===== src/rtl/display_pkg.sv =====
// Shared constants for the multiplexed seven-segment display: segment
// encoding table and the idle (all-off) patterns for SEG and ANODO.
package display_pkg;

   localparam int MAX_DIGITS = 8;

   localparam logic [7:0] SEG_BLANK = 8'hFF;
   localparam logic [7:0] ANODO_OFF = 8'hFF;

   // Active-low a..g per hex value; element 0 is the rightmost entry.
   localparam logic [15:0][6:0] HEX_SEG7 = {
      7'b0111000,  // F
      7'b0110000,  // E
      7'b1000010,  // d
      7'b0110001,  // C
      7'b1100000,  // b
      7'b0001000,  // A
      7'b0000100,  // 9
      7'b0000000,  // 8
      7'b0001111,  // 7
      7'b0100000,  // 6
      7'b0100100,  // 5
      7'b1001100,  // 4
      7'b0000110,  // 3
      7'b0010010,  // 2
      7'b1001111,  // 1
      7'b0000001   // 0
   };

endpackage


===== src/rtl/hex_to_seg7.sv =====
// Combinational hex nibble to active-low segment code; bit0 carries the
// inverted decimal-point request, which survives blanking.
module hex_to_seg7
   import display_pkg::*;
(
   input  logic [3:0] nibble,
   input  logic       dp,
   input  logic       blank,
   output logic [7:0] seg
);

   always_comb begin
      seg = {(blank ? 7'h7F : HEX_SEG7[nibble]), ~dp};
   end

endmodule


===== src/rtl/display_mux_param.sv =====
// Time-multiplexed seven-segment driver with frame-synchronous shadow
// registers, PWM brightness and leading-zero blanking.
module display_mux_param
   import display_pkg::*;
#(
   parameter int N_DIGITS    = 8,
   parameter int REFRESH_DIV = 100000,
   parameter int BRIGHT_W    = 4
) (
   input  logic                    clk_display,
   input  logic                    reset,
   input  logic [4*N_DIGITS-1:0]   numero_entrada,
   input  logic                    power_on,
   input  logic [N_DIGITS-1:0]     dp_in,
   input  logic [N_DIGITS-1:0]     digit_en,
   input  logic                    blank_lz,
   input  logic [BRIGHT_W-1:0]     brightness,
   output logic [7:0]              SEG,
   output logic [N_DIGITS-1:0]     ANODO,
   output logic                    frame_tick
);

   if (N_DIGITS < 1 || N_DIGITS > MAX_DIGITS) begin : g_bad_n_digits
      $error("display_mux_param: N_DIGITS must be in 1..8");
   end
   if (REFRESH_DIV < 2) begin : g_bad_refresh_div
      $error("display_mux_param: REFRESH_DIV must be >= 2");
   end
   if (BRIGHT_W < 1 || BRIGHT_W > 8) begin : g_bad_bright_w
      $error("display_mux_param: BRIGHT_W must be in 1..8");
   end

   localparam int IDX_W   = (N_DIGITS > 1) ? $clog2(N_DIGITS) : 1;
   localparam int PRESC_W = (REFRESH_DIV > 2) ? $clog2(REFRESH_DIV) : 1;

   localparam logic [PRESC_W-1:0]  PRESC_LAST = PRESC_W'(REFRESH_DIV - 1);
   localparam logic [IDX_W-1:0]    IDX_LAST   = IDX_W'(N_DIGITS - 1);
   localparam logic [N_DIGITS-1:0] ANODO_IDLE = ANODO_OFF[N_DIGITS-1:0];

   logic [PRESC_W-1:0]    presc;
   logic [IDX_W-1:0]      idx;
   logic [BRIGHT_W-1:0]   pwm_cnt;

   logic [4*N_DIGITS-1:0] num_sh;
   logic [N_DIGITS-1:0]   dp_sh;
   logic [N_DIGITS-1:0]   en_sh;
   logic                  blank_lz_sh;

   logic                  slot_tick;
   logic                  frame_wrap;
   logic [N_DIGITS:0]     zero_from;
   logic [3:0]            nibble_cur;
   logic                  dp_cur;
   logic                  en_cur;
   logic                  lz_cur;
   logic                  pwm_lit;
   logic [N_DIGITS-1:0]   anodo_sel;
   logic [7:0]            seg_code;

   always_comb begin
      slot_tick  = (presc == PRESC_LAST);
      frame_wrap = slot_tick && (idx == IDX_LAST);
      pwm_lit    = (pwm_cnt <= brightness);
      anodo_sel  = ~(N_DIGITS'(1) << idx);
   end

   // zero_from[i]: shadow nibbles i..N_DIGITS-1 are all zero.
   always_comb begin
      zero_from = '0;
      zero_from[N_DIGITS] = 1'b1;
      for (int i = N_DIGITS - 1; i >= 0; i--) begin
         zero_from[i] = zero_from[i+1] && (num_sh[4*i +: 4] == 4'h0);
      end
   end

   always_comb begin
      nibble_cur = 4'h0;
      dp_cur     = 1'b0;
      en_cur     = 1'b0;
      lz_cur     = 1'b0;
      for (int i = 0; i < N_DIGITS; i++) begin
         if (idx == IDX_W'(i)) begin
            nibble_cur = num_sh[4*i +: 4];
            dp_cur     = dp_sh[i];
            en_cur     = en_sh[i];
            lz_cur     = blank_lz_sh && (i != 0) && zero_from[i];
         end
      end
   end

   hex_to_seg7 u_hex_to_seg7 (
      .nibble (nibble_cur),
      .dp     (dp_cur),
      .blank  (lz_cur),
      .seg    (seg_code)
   );

   // Shadow copies change only at the index wrap so a frame never tears;
   // power_on and brightness are deliberately taken live.
   always_ff @(posedge clk_display) begin
      if (reset) begin
         presc       <= '0;
         idx         <= '0;
         pwm_cnt     <= '0;
         num_sh      <= '0;
         dp_sh       <= '0;
         en_sh       <= '0;
         blank_lz_sh <= 1'b0;
         frame_tick  <= 1'b0;
         SEG         <= SEG_BLANK;
         ANODO       <= ANODO_IDLE;
      end else begin
         presc   <= slot_tick ? '0 : presc + 1'b1;
         pwm_cnt <= pwm_cnt + 1'b1;
         if (slot_tick) begin
            idx <= (idx == IDX_LAST) ? '0 : idx + 1'b1;
         end
         frame_tick <= frame_wrap;
         if (frame_wrap) begin
            num_sh      <= numero_entrada;
            dp_sh       <= dp_in;
            en_sh       <= digit_en;
            blank_lz_sh <= blank_lz;
         end
         SEG   <= power_on ? seg_code : SEG_BLANK;
         ANODO <= (power_on && en_cur && pwm_lit) ? anodo_sel : ANODO_IDLE;
      end
   end

endmodule


===== config.mk =====
export PLATFORM = ihp-sg13g2
export DESIGN_NAME = display_mux_param
export DESIGN_NICKNAME = d
export VERILOG_FILES = /design/src/rtl/display_pkg.sv /design/src/rtl/hex_to_seg7.sv /design/src/rtl/display_mux_param.sv
export SDC_FILE = /design/constraint.sdc
export NUM_CORES = 1
export LEC_CHECK = 0
export BUFFER_PORTS_ARGS = -buffer_cell sg13g2_buf_4
export CORE_ASPECT_RATIO = 1.75
export CORE_MARGIN = 25
export CORE_UTILIZATION = 34
export DETAILED_ROUTE_END_ITERATION = 10
export PLACE_DENSITY_LB_ADDON = 0.2
export REMOVE_ABC_BUFFERS = 1
export SLEW_MARGIN = 20
export SYNTH_ARGS = -nofsm -noshare
export SYNTH_HDL_FRONTEND = slang
export SYNTH_SLANG_ARGS = --single-unit

===== constraint.sdc =====
create_clock -name clk_display -period 2.6 [get_ports clk_display]
set_clock_uncertainty 0.15 [all_clocks]
set_input_delay 0.52 -clock clk_display [delete_from_list [all_inputs] [get_ports clk_display]]
set_output_delay 0.52 -clock clk_display [all_outputs]
set_load 0.01 [all_outputs]

==> reports/summary.md, run 1 <==
The source-to-sink clock delay at the later pin of the worst-skew pair was 0.30 ns. The post-CTS clock slew at the launch and capture registers of the worst setup and hold paths was 0.03 ns; the initial antenna violation count was 0. The number of maximum-capacitance constraint violations is 0, and the total iterations of the first detailed-routing run is 4. The data required time at the worst endpoint was 2.63 ns; the cell area after technology mapping was 8200 sq um. Once the clock tree was built, the resizer swapped 0 gates to a different size. For this run, the leading register cell type out of synthesis is dfrbpq_1. The flop and latch count out of synthesis works out to 90. The fraction of final layout cells with drive strength greater than 1 is 0.151. The largest total area in the synthesized netlist belongs to dfrbpq_1. For this run the aggregate overflow at the end of global routing stands at 0.

The final setup TNS is 0 ns, and the pin slew with the least headroom to its limit is 0.473 ns. The final reports fail on max-fanout violations. Synthesis produced a netlist whose cell count is 430. Fraction of synthesized cell area taken by the top area cell type: 0.538.

The netlist uses 32 different library cells. Xor and xnor fraction of the mapped netlist area: 0.0389. The logs give 0.406 for the part of the total power dissipated in the clock network and 0.0514 for the total routing usage reported by global routing. The simple-gate area share of the yosys netlist is 0.201. The count of synthesis-stage warnings from yosys was 1. For the max-fanout violation count, the log shows 1.

CTS built an H-tree with a depth of 4. The worst slew margin relative to its limit was 0.811. TritonCTS built the clock tree. Fill cells in the final layout number 1424.

The tools report the number of nets still failing antenna checks after routing as 0. Of all nets on the critical path, the largest fanout is 8. The combinational share of power came out at 0.031. The routed via count divided by cell count came out at 5.35. The via count of the first global-routing pass is 3602, and the HPWL after detailed placement is 12600 microns. The analysis attributes to net switching a power of 470 uW. In this run the standard cell core region covers 23400 sq um. The flow ran to the end, but the final reports show violations. The run gives 0.174 ns as the worst hold slack after final layout. The die is 255 microns tall.

For the fraction of power consumed by sequential logic, the log shows 0.564. The final antenna diode count was 0; the largest buffer count on any clock path was 2. The final layout contains 668 nets. The total of buffers placed on input and output ports was 72; the post-synthesis average cell area was 19.1 sq um. For this design the static power due to leakage is 861 nW. Measured along the x axis, the die boundary spans 167 microns.

The internal power of the cells totals 2.85 mW. For the starting density of the core, the log shows 0.351. By area the synthesized netlist is led by dfrbpq_1 54%, a21o_1 8.1%, and2_1 6.6%, nor2_1 3.0%, buf_8 2.6%. In the final routing, the length of wire on Metal2 measures 8620 microns. The floorplan step defined a die boundary enclosing 42800 sq um. The synthesized-area fraction occupied by ao, oa, aoi and oai cells is 0.117, and the amount of wire on Metal4 after detailed routing is 231 microns. After clock tree synthesis, the flow added hold-fix buffers numbering 0. The run gives 139 as the number of design-rule violations left by the first detailed-router iteration. The fraction of synthesized area in multiplexers is 0.0454, and the number of placement rows is 53.

At the end of routability-driven placement, the weighted congestion stood at 0.506. The flow inserted 0 tap cells. The final layout contains routed wiring with a total length of 15500 microns.

CTS saw 90 sinks. Setup repair after global routing left no endpoint under its margin. The routed design uses 6630 microns of Metal3 wire. The clock tree root buffer cell was buf_8.

The data arrival time of the critical path was 1.96 ns; the number of buffers created by CTS was 17. For this block, the via count after detailed routing is 3294. The area growth from synthesis to layout works out to 27.9%. The number of failing hold endpoints at the final stage is 0.

By area, the combinational part of the netlist is dominated by simple AND/OR/NAND/NOR gates. In the layout the commonest cells are 90 x dfrbpq_1, 90 x tiehi, 72 x buf_4, 60 x and2_1, 52 x a21o_1. After detailed routing, the average wire length per cell comes to 25.1 microns. The tools report the sequential cell area fraction in the yosys report as 0.538. The first global-routing pass estimated 24300 microns of wire. Based on the critical path, the design can be clocked at up to 516 MHz.

73 I/O pins were placed. The worst setup path is of the flip-flop to flip-flop kind. The routed design could run at a clock period as short as 1.94 ns. Once the clock tree was built, the setup fixing pass inserted 0 buffers. The classification of the worst-slack hold path is flip-flop to flip-flop. STA classifies the critical path endpoint as a flip-flop. In this run the power density over the cells is 316 nW/um^2. STA classifies the critical path startpoint as a flip-flop.

The count of final setup violators came out at 0. Entering global routing, the biggest net connects 17 pins. The fraction of power spent switching nets was 0.142; the footprint of the multi-input gates was 3300 sq um.

After detailed routing, the number of remaining DRC violations is 0. The sequential cell area is 4410 sq um. The maximum ir drop on the vdd rail is 0.00644 V.

The count of final max-slew check failures is 0, and the final clock period utilization by the worst path is 0.745.
[flip-flops by register name (all words and copies together), names as in the netlist]
| register | flops |
|---|---|
| en_sh | 8 |
| frame_tick | 1 |
| blank_lz_sh | 1 |
| idx | 3 |
| presc | 17 |
| SEG | 8 |
| num_sh | 32 |
| ANODO | 8 |
| pwm_cnt | 4 |
| dp_sh | 8 |
[cells by family (layout without fill, tap and decap cells)]
family	after synthesis	after routing
DFF	90	90
and+or+nand+nor	183	183
AOI/OAI and AO/OA	79	79
xor gates and xnor gates	22	22
muxes	15	15
other	1	90
buffers and inverters	40	137
[cell type report]
class | count | area share
Sequential cell | 90 | 0.420
Multi-Input combinational cell | 299 | 0.314
Timing Repair Buffer | 105 | 0.124
Clock buffer | 17 | 0.0714
Tie cell | 90 | 0.0623
Inverter | 9 | 0.00467
Clock inverter | 6 | 0.00311
[cell usage after synthesis (4+ instances only)]
cell and n:
a21o_1 52, a21oi_1 4, a221oi_1 8, and2_1 60, buf_1 6, buf_2 9
buf_4 7, buf_8 9, dfrbpq_1 90, inv_1 9, mux2_1 10, mux4_1 5
nand2_1 20, nand2b_1 12, nand3_1 14, nand3b_1 5, nand4_1 4, nor2_1 34
nor2b_1 9, nor3_1 5, nor4_1 9, o21ai_1 11, or2_1 4, xnor2_1 14
xor2_1 8
[path summary, 6_finish.rpt]
kind,startpoint,slack [ns],cells after the start,end
setup / recovery,presc[0],0.66,8,num_sh[7]
hold reg to reg,pwm_cnt[0],0.17,1,pwm_cnt[0]
hold / removal,pwm_cnt[0],0.17,1,pwm_cnt[0]
setup reg to reg,presc[0],0.66,8,num_sh[7]
[stage by stage]
step / std cells / setup WS, ns / power [mW] / instance area (sq um) / utilization
4_1_cts: 616 / 0.632 / 3.36 / 10500 / 0.449
6_report: 616 / 0.663 / 3.32 / 10500 / 0.449
2_1_floorplan: 488 / 0.353 / 1.92 / 8410 / -
5_1_grt: 616 / 0.504 / 3.42 / 10500 / 0.449
3_3_place_gp: 593 / 0.739 / 1.99 / 9710 / 0.415
3_5_place_dp: 593 / 0.659 / 1.99 / 9710 / 0.415
[power groups by stage]
| stage | registers [mW] | clock network [mW] | logic [mW] |
|---|---|---|---|
| final | 1.87 | 1.35 | 0.102 |
| after global routing | 1.87 | 1.43 | 0.113 |
| after CTS | 1.87 | 1.38 | 0.101 |
| after detailed placement | 1.89 | 0 | 0.101 |
| after floorplan | 1.89 | 0 | 0.0308 |
| after global placement | 1.89 | 0 | 0.101 |
[layer usage]
layer / share of wire / track usage / vias to the layer above
Metal1: - / - / 1822
Metal3: 0.43 / 0.0791 / 37
Metal2: 0.56 / 0.133 / 1435
Metal5: 0 / 0 / -
Metal4: 0.015 / 0 / 0
[critical path: stages, from the launching register on]
cell,delay [ns]
dfrbpq_1,0.22
and4_1,0.21
and2_2,0.14
and4_1,0.23
nand2_1,0.08
nor2_1,0.37
buf_8,0.19
buf_1,0.10
a21o_1,0.11
Power figures use the tool's default switching activity.
==> inputs of run 2 (changes only) <==
Settings changed: ABC_AREA from default to 1.
Clock period 2.6 ns to 1.8 ns, I/O delays scaled along.
==> reports/summary.md, run 2 <==
The run finished, with violations left. The checks that failed: max-fanout violations. The tools report the number of standard cells after synthesis as 493 (+15%). The worst setup path is launched from a flip-flop. The fraction of synthesized cell area taken by the top area cell type works out to 0.563 (+0.0249). The tools report the final RePlAce weighted congestion as 0.500 (-1.0%). The number of ports placed on the die boundary was 73 (unchanged); the number of nets still failing antenna checks after routing was 0 (unchanged). Worst hold slack after final layout: 0.0671 ns (-0.107 ns). The starting density of the core came out at 0.349 (-0.00190). The critical path is of the flip-flop to flip-flop type. The largest buffer count on any clock path was 2 (unchanged); the reported leakage power was 798 nW (-7.4%). The die width was 165 microns (-1.6%); the sequential cell area fraction in the yosys report was 0.563 (+0.0249). The amount of wire on Metal4 after detailed routing is 865 microns (+270%). The logs give 24600 microns (+1.2%) for the global-route wire length before repair and 0.30 ns (about the same) for the source-to-sink clock delay at the later pin of the worst-skew pair.

The net switching power figure is 681 uW (+45%), and the Metal3 routed wirelength is 6520 microns (-1.7%). The count of final setup violators was 0 (unchanged); the flop and latch count out of synthesis was 90 (unchanged). The post-cts hold buffer count was 0 (unchanged); the depth of the worst register-to-register path was 11 (+3). Post-CTS clock slew at the launch and capture registers of the worst setup and hold paths: 0.03 ns (about the same). For the number of nets at the end of the flow, the log shows 752 (+13%).

The number of stages on the worst hold path is 3 (+2), and the power per unit of standard cell area is 453 nW/um^2 (+43%). The post-synthesis average cell area works out to 15.9 sq um (-17%). In the post-synthesis netlist, the cell with the most instances is dfrbpq_1.

For the final antenna diode count, the log shows 0 (unchanged). The tools report the final global-route overflow total as 0 (unchanged). The pin count of the biggest net entering global routing came out at 17 (unchanged). The worst slew margin relative to its limit is 0.879 (+0.0676), and the number of failing hold endpoints at the final stage is 0 (unchanged). Number of buffers created by CTS: 17 (unchanged). The run gives 4420 sq um (+0.16%) as the sequential cell area. The total of buffers placed on input and output ports was 72 (unchanged). The fraction of power consumed by sequential logic is 0.562 (-0.002).

The depth of the CTS H-tree came out at 4 (unchanged). The highest fanout seen on the critical path was 7 (-1); the standard cell core area was 22500 sq um (-3.9%). In the final layout, the registers with the most flip-flops are num_sh: 32 flops, presc: 17 flops. The detail-routed net length per standard cell is 22.7 microns (-9.5%), and the data required time at the worst endpoint is 1.83 ns (-0.80 ns). The number of flip-flops in the largest register is 32 (unchanged).

Number of sinks on the clock net: 90 (unchanged). Counting instances in the post-synthesis netlist gives the leading cell types as 90 x dfrbpq_1, 82 x inv_1, 79 x nand2_1. For the number of design rule violations left after detail routing, the log shows 0 (unchanged).

The cell area after technology mapping is 7840 sq um (-4.4%), and the part of the total power dissipated in the clock network is 0.408 (+0.002). The vertical extent of the die is 251 microns (-1.8%). The tree is rooted in a buf_8. For the highest attainable clock frequency, the log shows 598 MHz (+16%).

In this run the worst hold path is classified as primary input to flip-flop. For the number of distinct standard cells referenced by the synthesized netlist, the log shows 28 (-13%). The tools report the number of maximum-capacitance constraint violations as 0 (unchanged). The run gives 13000 microns (+3.2%) as the HPWL after detailed placement. For the total routing usage reported by global routing, the log shows 0.0543 (+0.00285).

The pin slew with the least headroom to its limit was 0.303 ns (-0.170 ns). The fraction of power spent switching nets is 0.142 (+0.000722). The worst setup slack after placement came out at 0.0167 ns (-0.643 ns). The library cell used most frequently in the layout, excluding fill and tap cells, is tiehi.

The final clock period utilization by the worst path is 0.929 (+0.184), and the maximum ir drop on the vdd rail is 0.00831 V (+29%). The total iterations of the first detailed-routing run is 4 (unchanged). The register name with the most flops is num_sh.

The critical path endpoint category is a flip-flop. The routed via count divided by cell count works out to 5.18 (-3.1%). The combinational share of power came out at 0.030 (about the same).

The top cell types in the final layout, fill and taps aside, are 90 x tiehi, 88 x inv_1, 86 x dfrbpq_1, 78 x nand2_1, 72 x buf_4. Number of well-tap cells placed: 0 (unchanged). The footprint of the multi-input gates was 2740 sq um (-17%). The filler cell count in the final layout is 1379 (-3.2%). After detailed routing, no signal wire sits above Metal4. Ranked by total cell area, the synthesized netlist is headed by dfrbpq_1 56%, nand2_1 7.3%, o21ai_1 6.9%, inv_1 5.7%, nor2_1 4.1%.

The max-fanout violation count came out at 1 (unchanged). Setup repair after global routing could not meet its margin everywhere. The run gives 41300 sq um (-3.3%) as the die area. TritonCTS built the clock tree. The setup slack after layout was 0.127 ns (-0.536 ns); the count of final max-slew check failures was 0 (unchanged).

The tools report the sum of routed wire segments on Metal2 as 8540 microns (-1.0%). The shortest period the worst path allows is 1.67 ns (-0.264 ns). Number of design-rule violations left by the first detailed-router iteration: 188 (+35%).

Via total after detailed routing: 3627 (+10%). The number of placement rows came out at 52 (-1.9%). The data arrival time of the critical path is 1.70 ns (-0.26 ns), and the sum of routed wire length over all layers is 15900 microns (+2.8%). The cell accounting for the most synthesized area was dfrbpq_1.

Design internal power: 4.10 mW (+44%). The via count of the first global-routing pass was 3755 (+4.2%); the initial antenna violation count was 0 (unchanged). Compared with the post-synthesis result, the final layout area differs by 34.7%. The fraction of final layout cells with drive strength greater than 1 was 0.221 (+0.0705); the count of synthesis-stage warnings from yosys was 1 (unchanged). The most frequently used flop master after synthesis is dfrbpq_1.
==> run 2: kinds of logic (layout without fill, tap and decap cells) <==
| group | count (synthesis) | after routing | share of synthesized area |
|---|---|---|---|
| AOI/OAI and AO/OA | 91 | 91 | 0.112 |
| buffers and inverters | 100 | 218 | 0.0884 |
| DFF | 90 | 90 | 0.563 |
| other | 1 | 90 | 0.000926 |
| and+or+nand+nor | 211 | 211 | 0.236 |
==> run 2: power groups by stage <==
| stage | logic [mW] | registers (mW) | clock network, mW |
|---|---|---|---|
| after floorplan | 0.0430 | 2.71 | 0 |
| after CTS | 0.141 | 2.69 | 1.98 |
| after global placement | 0.138 | 2.71 | 0 |
| final | 0.143 | 2.69 | 1.95 |
| after detailed placement | 0.140 | 2.71 | 0 |
| after global routing | 0.159 | 2.69 | 2.06 |
==> run 2: metrics by stage <==
| step | instances | setup TNS, ns | area, sq um | total power [mW] | utilization |
|---|---|---|---|---|---|
| 2_1_floorplan | 567 | -31.73 | 8270 | 2.75 | - |
| 6_report | 700 | 0 | 10600 | 4.78 | 0.470 |
| 3_3_place_gp | 665 | 0 | 9540 | 2.85 | 0.425 |
| 5_1_grt | 700 | -0.851 | 10600 | 4.90 | 0.470 |
| 4_1_cts | 688 | 0 | 10300 | 4.81 | 0.460 |
| 3_5_place_dp | 665 | 0 | 9540 | 2.85 | 0.425 |
==> run 2: layout make-up <==
class	instances	share of cell area
inverters	85	0.0454
clock buffers	17	0.0710
multi-input cells	302	0.260
flip-flops and latches	90	0.418
clock inverters	6	0.00309
tie cells	90	0.0619
repair buffers	110	0.141
==> run 2: path summary, 6_finish.rpt <==
path,start,endpoint,slack [ns]
setup reg to reg,idx[1],SEG[4],0.13
hold reg to reg,pwm_cnt[0],pwm_cnt[0],0.13
hold / removal,numero_entrada[24],num_sh[24],0.07
setup / recovery,idx[1],SEG[4],0.13
==> run 2: worst max-delay path, stage by stage, from the launching register on <==
cell and delay (ns):
dfrbpq_1 0.27, nand2_1 0.20, nor2_2 0.20, buf_1 0.12, a22oi_1 0.07, nand2_1 0.06, nor2_2 0.07, inv_1 0.07
nand2_1 0.10, o21ai_1 0.13, nor2_1 0.06, nand3_1 0.04
==> run 2: repair_timing <==
| action | 4_1_cts | 5_1_grt |
|---|---|---|
| gates resized for setup | 0 | 32 |
| setup buffers | 0 | 12 |
| setup endpoints to repair | 0 | 46 |
==> run 2: metal layers <==
layer   GRT usage  vias up
Metal1          -     1990
Metal2      0.140     1547
Metal3     0.0812       90
Metal4    0.00261        0
Metal5          0        -
==> inputs of run 3 (changes only) <==
Settings changed: CORE_MARGIN 25 to 30.
==> reports/summary.md, run 3 (synthesized netlist as in run 2, its figures left out) <==
The flow ran to the end, but the final reports show violations. The final reports fail on max-fanout violations. The logs give 3686 (+1.6%) for the via total after detailed routing and 2730 sq um (-0.40%) for the footprint of the multi-input gates. The fraction of power spent switching nets was 0.143 (+0.000259); the number of design-rule violations left by the first detailed-router iteration was 139 (-26%). The net switching power figure came out at 682 uW (+0.18%). Number of flip-flops in the largest register: 32 (unchanged).

The run gives 17 (unchanged) as the pin count of the biggest net entering global routing. The total iterations of the first detailed-routing run is 4 (unchanged). The final global-route overflow total is 0 (unchanged). The number of well-tap cells placed is 0 (unchanged), and the total routing usage reported by global routing is 0.0498 (-0.00451). Number of buffers created by CTS: 17 (unchanged). The cell that appears most often on the critical path is nand2_1. TritonCTS built the clock tree.

The initial antenna violation count is 0 (unchanged), and the number of stages on the worst hold path is 3 (unchanged). The critical path endpoint category was a flip-flop. The logs give 753 (+0.13%) for the number of nets at the end of the flow and 13500 microns (+3.7%) for the HPWL after detailed placement.

The highest fanout seen on the critical path works out to 6 (-1). The worst slew margin relative to its limit came out at 0.890 (+0.0111). For the number of placement rows, the log shows 53 (+1.9%). The total of buffers placed on input and output ports was 72 (unchanged); the highest attainable clock frequency was 607 MHz (+1.6%). The number of design rule violations left after detail routing is 0 (unchanged).

The signal on the critical path passes through inv_2, nor3_2, buf_1, a22oi_1, nand2_1, nor2_1, nand2_1, nand2_1, nand2_1, nor2_1, nor2_1, nand3_1. Via count of the first global-routing pass: 3822 (+1.8%). Data arrival time of the critical path: 1.67 ns (-0.03 ns). Setup repair after global routing left no endpoint under its margin. The count of final max-slew check failures was 0 (unchanged). Number of sinks on the clock net: 90 (unchanged). The fraction of final layout cells with drive strength greater than 1 was 0.197 (-0.0246); the design internal power was 4.10 mW (about the same). The number of standard cells in the layout, taps in and fillers out was 701 (+0.14%). The run gives 2 (unchanged) as the largest buffer count on any clock path. Kind of launch point of the worst setup path: a flip-flop. Classification of the worst setup path: flip-flop to flip-flop. The final RePlAce weighted congestion came out at 0.516 (+3.2%).

The clock tree root buffer cell is buf_8. The library cells used most frequently in the layout, excluding fill and tap cells, are 90 x dfrbpq_1, 90 x tiehi, 88 x inv_1, 79 x nand2_1, 72 x buf_4. The tools report the number of failing hold endpoints at the final stage as 0 (unchanged). The die width is 175 microns (+6.1%).

The shortest period the worst path allows works out to 1.65 ns (-0.0266 ns). The pin slew with the least headroom to its limit works out to 0.275 ns (-0.0278 ns). The data required time at the worst endpoint is 1.82 ns (about the same), and the sequential cell area is 4410 sq um (-0.16%). The depth of the worst register-to-register path is 12 (+1), and the post-place instance area is 9610 sq um (+0.76%). The run gives 73 (unchanged) as the number of ports placed on the die boundary.

The number of buffer and inverter instances along the worst setup path was 2 (unchanged). The combinational share of power is 0.030 (about the same). The final instance area was 10400 sq um (-1.1%). The cell family with the largest share of critical-path delay is simple AND/OR/NAND/NOR gates.

The tools report the standard cell core area as 22900 sq um (+1.9%). The area growth from synthesis to layout was 33.2%; the filler cell count in the final layout was 1411 (+2.3%). Maximum single-stage delay on the critical path: 0.22 ns (-0.05 ns). The starting density of the core was 0.342 (-0.00659); the global-route wire length before repair was 25100 microns (+2.2%). The cell depth of the worst setup path was 12 (+1); the detail-routed net length per standard cell was 23.2 microns (+1.8%). In the final layout, the registers with the most flip-flops are num_sh: 32 flops, presc: 17 flops. The part of the total power dissipated in the clock network came out at 0.408 (about the same). The tools report the reported leakage power as 827 nW (+3.6%). The source-to-sink clock delay at the later pin of the worst-skew pair was 0.29 ns (about the same). The final clock period utilization by the worst path works out to 0.915 (-0.0148). The highest-delay cell along the critical path is dfrbpq_1. The sum of routed wire length over all layers came out at 16200 microns (+1.9%). The die area was 45600 sq um (+10%); the post-CTS clock slew at the launch and capture registers of the worst setup and hold paths was 0.03 ns (about the same).

The max-fanout violation count is 1 (unchanged). For the fraction of power consumed by sequential logic, the log shows 0.562 (about the same). The power per unit of standard cell area is 458 nW/um^2 (+1.1%), and the final antenna diode count is 0 (unchanged).

For the depth of the CTS H-tree, the log shows 4 (unchanged). The maximum ir drop on the vdd rail was 0.0103 V (+23%). The vertical extent of the die came out at 261 microns (+4.0%).

The routed via count divided by cell count was 5.26 (+1.5%). The number of nets still failing antenna checks after routing came out at 0 (unchanged). Counting flops per register, the top entry is num_sh. The number of maximum-capacitance constraint violations was 0 (unchanged); the cell total after placement was 672 (+1.1%). The classification of the worst-slack hold path is primary input to flip-flop. The run gives 0 (unchanged) as the count of final setup violators.
==> run 3: cell type report <==
class | instances | area share
Tie cell | 90 | 0.0625
Multi-Input combinational cell | 302 | 0.262
Clock buffer | 17 | 0.0718
Clock inverter | 6 | 0.00313
Timing Repair Buffer | 111 | 0.133
Inverter | 85 | 0.0459
Sequential cell | 90 | 0.422
==> run 3: per-layer routing <==
metal | up-vias | routed length (microns) | track usage
Metal3 | 68 | 6670 | 0.0753
Metal2 | 1622 | 9080 | 0.130
Metal1 | 1994 | - | -
Metal5 | - | 4 | 0
Metal4 | 2 | 473 | 0
==> run 3: path summary, 6_finish.rpt <==
check / from / end / slack (ns)
setup reg to reg: idx[2] / SEG[4] / 0.15
setup / recovery: idx[2] / SEG[4] / 0.15
hold reg to reg: pwm_cnt[0] / pwm_cnt[0] / 0.13
hold / removal: numero_entrada[21] / num_sh[21] / 0.07
==> run 3: metrics by stage <==
stage	hold WS, ns	setup TNS [ns]	util	power [mW]	setup WS [ns]
floorplan	0.101	-31.73	-	2.75	-0.663
global placement	0.122	0	0.420	2.85	0.145
detailed placement	0.128	0	0.420	2.85	0.147
CTS	0.0502	0	0.454	4.83	0.134
global route	0.0271	0	0.456	4.92	0.00696
finish	0.0689	0	0.456	4.78	0.154
==> run 3: repair_timing <==
action,in CTS,in global routing
hold buffers,0,0
resized for setup,0,1
setup buffers,0,6
setup endpoints to repair,0,18
==> run 3: worst reg2reg max path, stage delays in order, from the launching register on <==
cell      delay, ns
dfrbpq_1       0.22
inv_2          0.10
nor3_2         0.07
buf_1          0.13
a22oi_1        0.11
nand2_1        0.08
nor2_1         0.20
nand2_1        0.15
nand2_1        0.08
nand2_1        0.06
nor2_1         0.09
nor2_1         0.05
nand3_1        0.04
==> run 3: power groups by stage <==
stage	Sequential (mW)	Combinational [mW]	Clock, mW
2_1_floorplan	2.71	0.0430	0
3_3_place_gp	2.71	0.141	0
3_5_place_dp	2.71	0.142	0
4_1_cts	2.69	0.142	2.00
5_1_grt	2.69	0.159	2.07
6_report	2.69	0.143	1.95
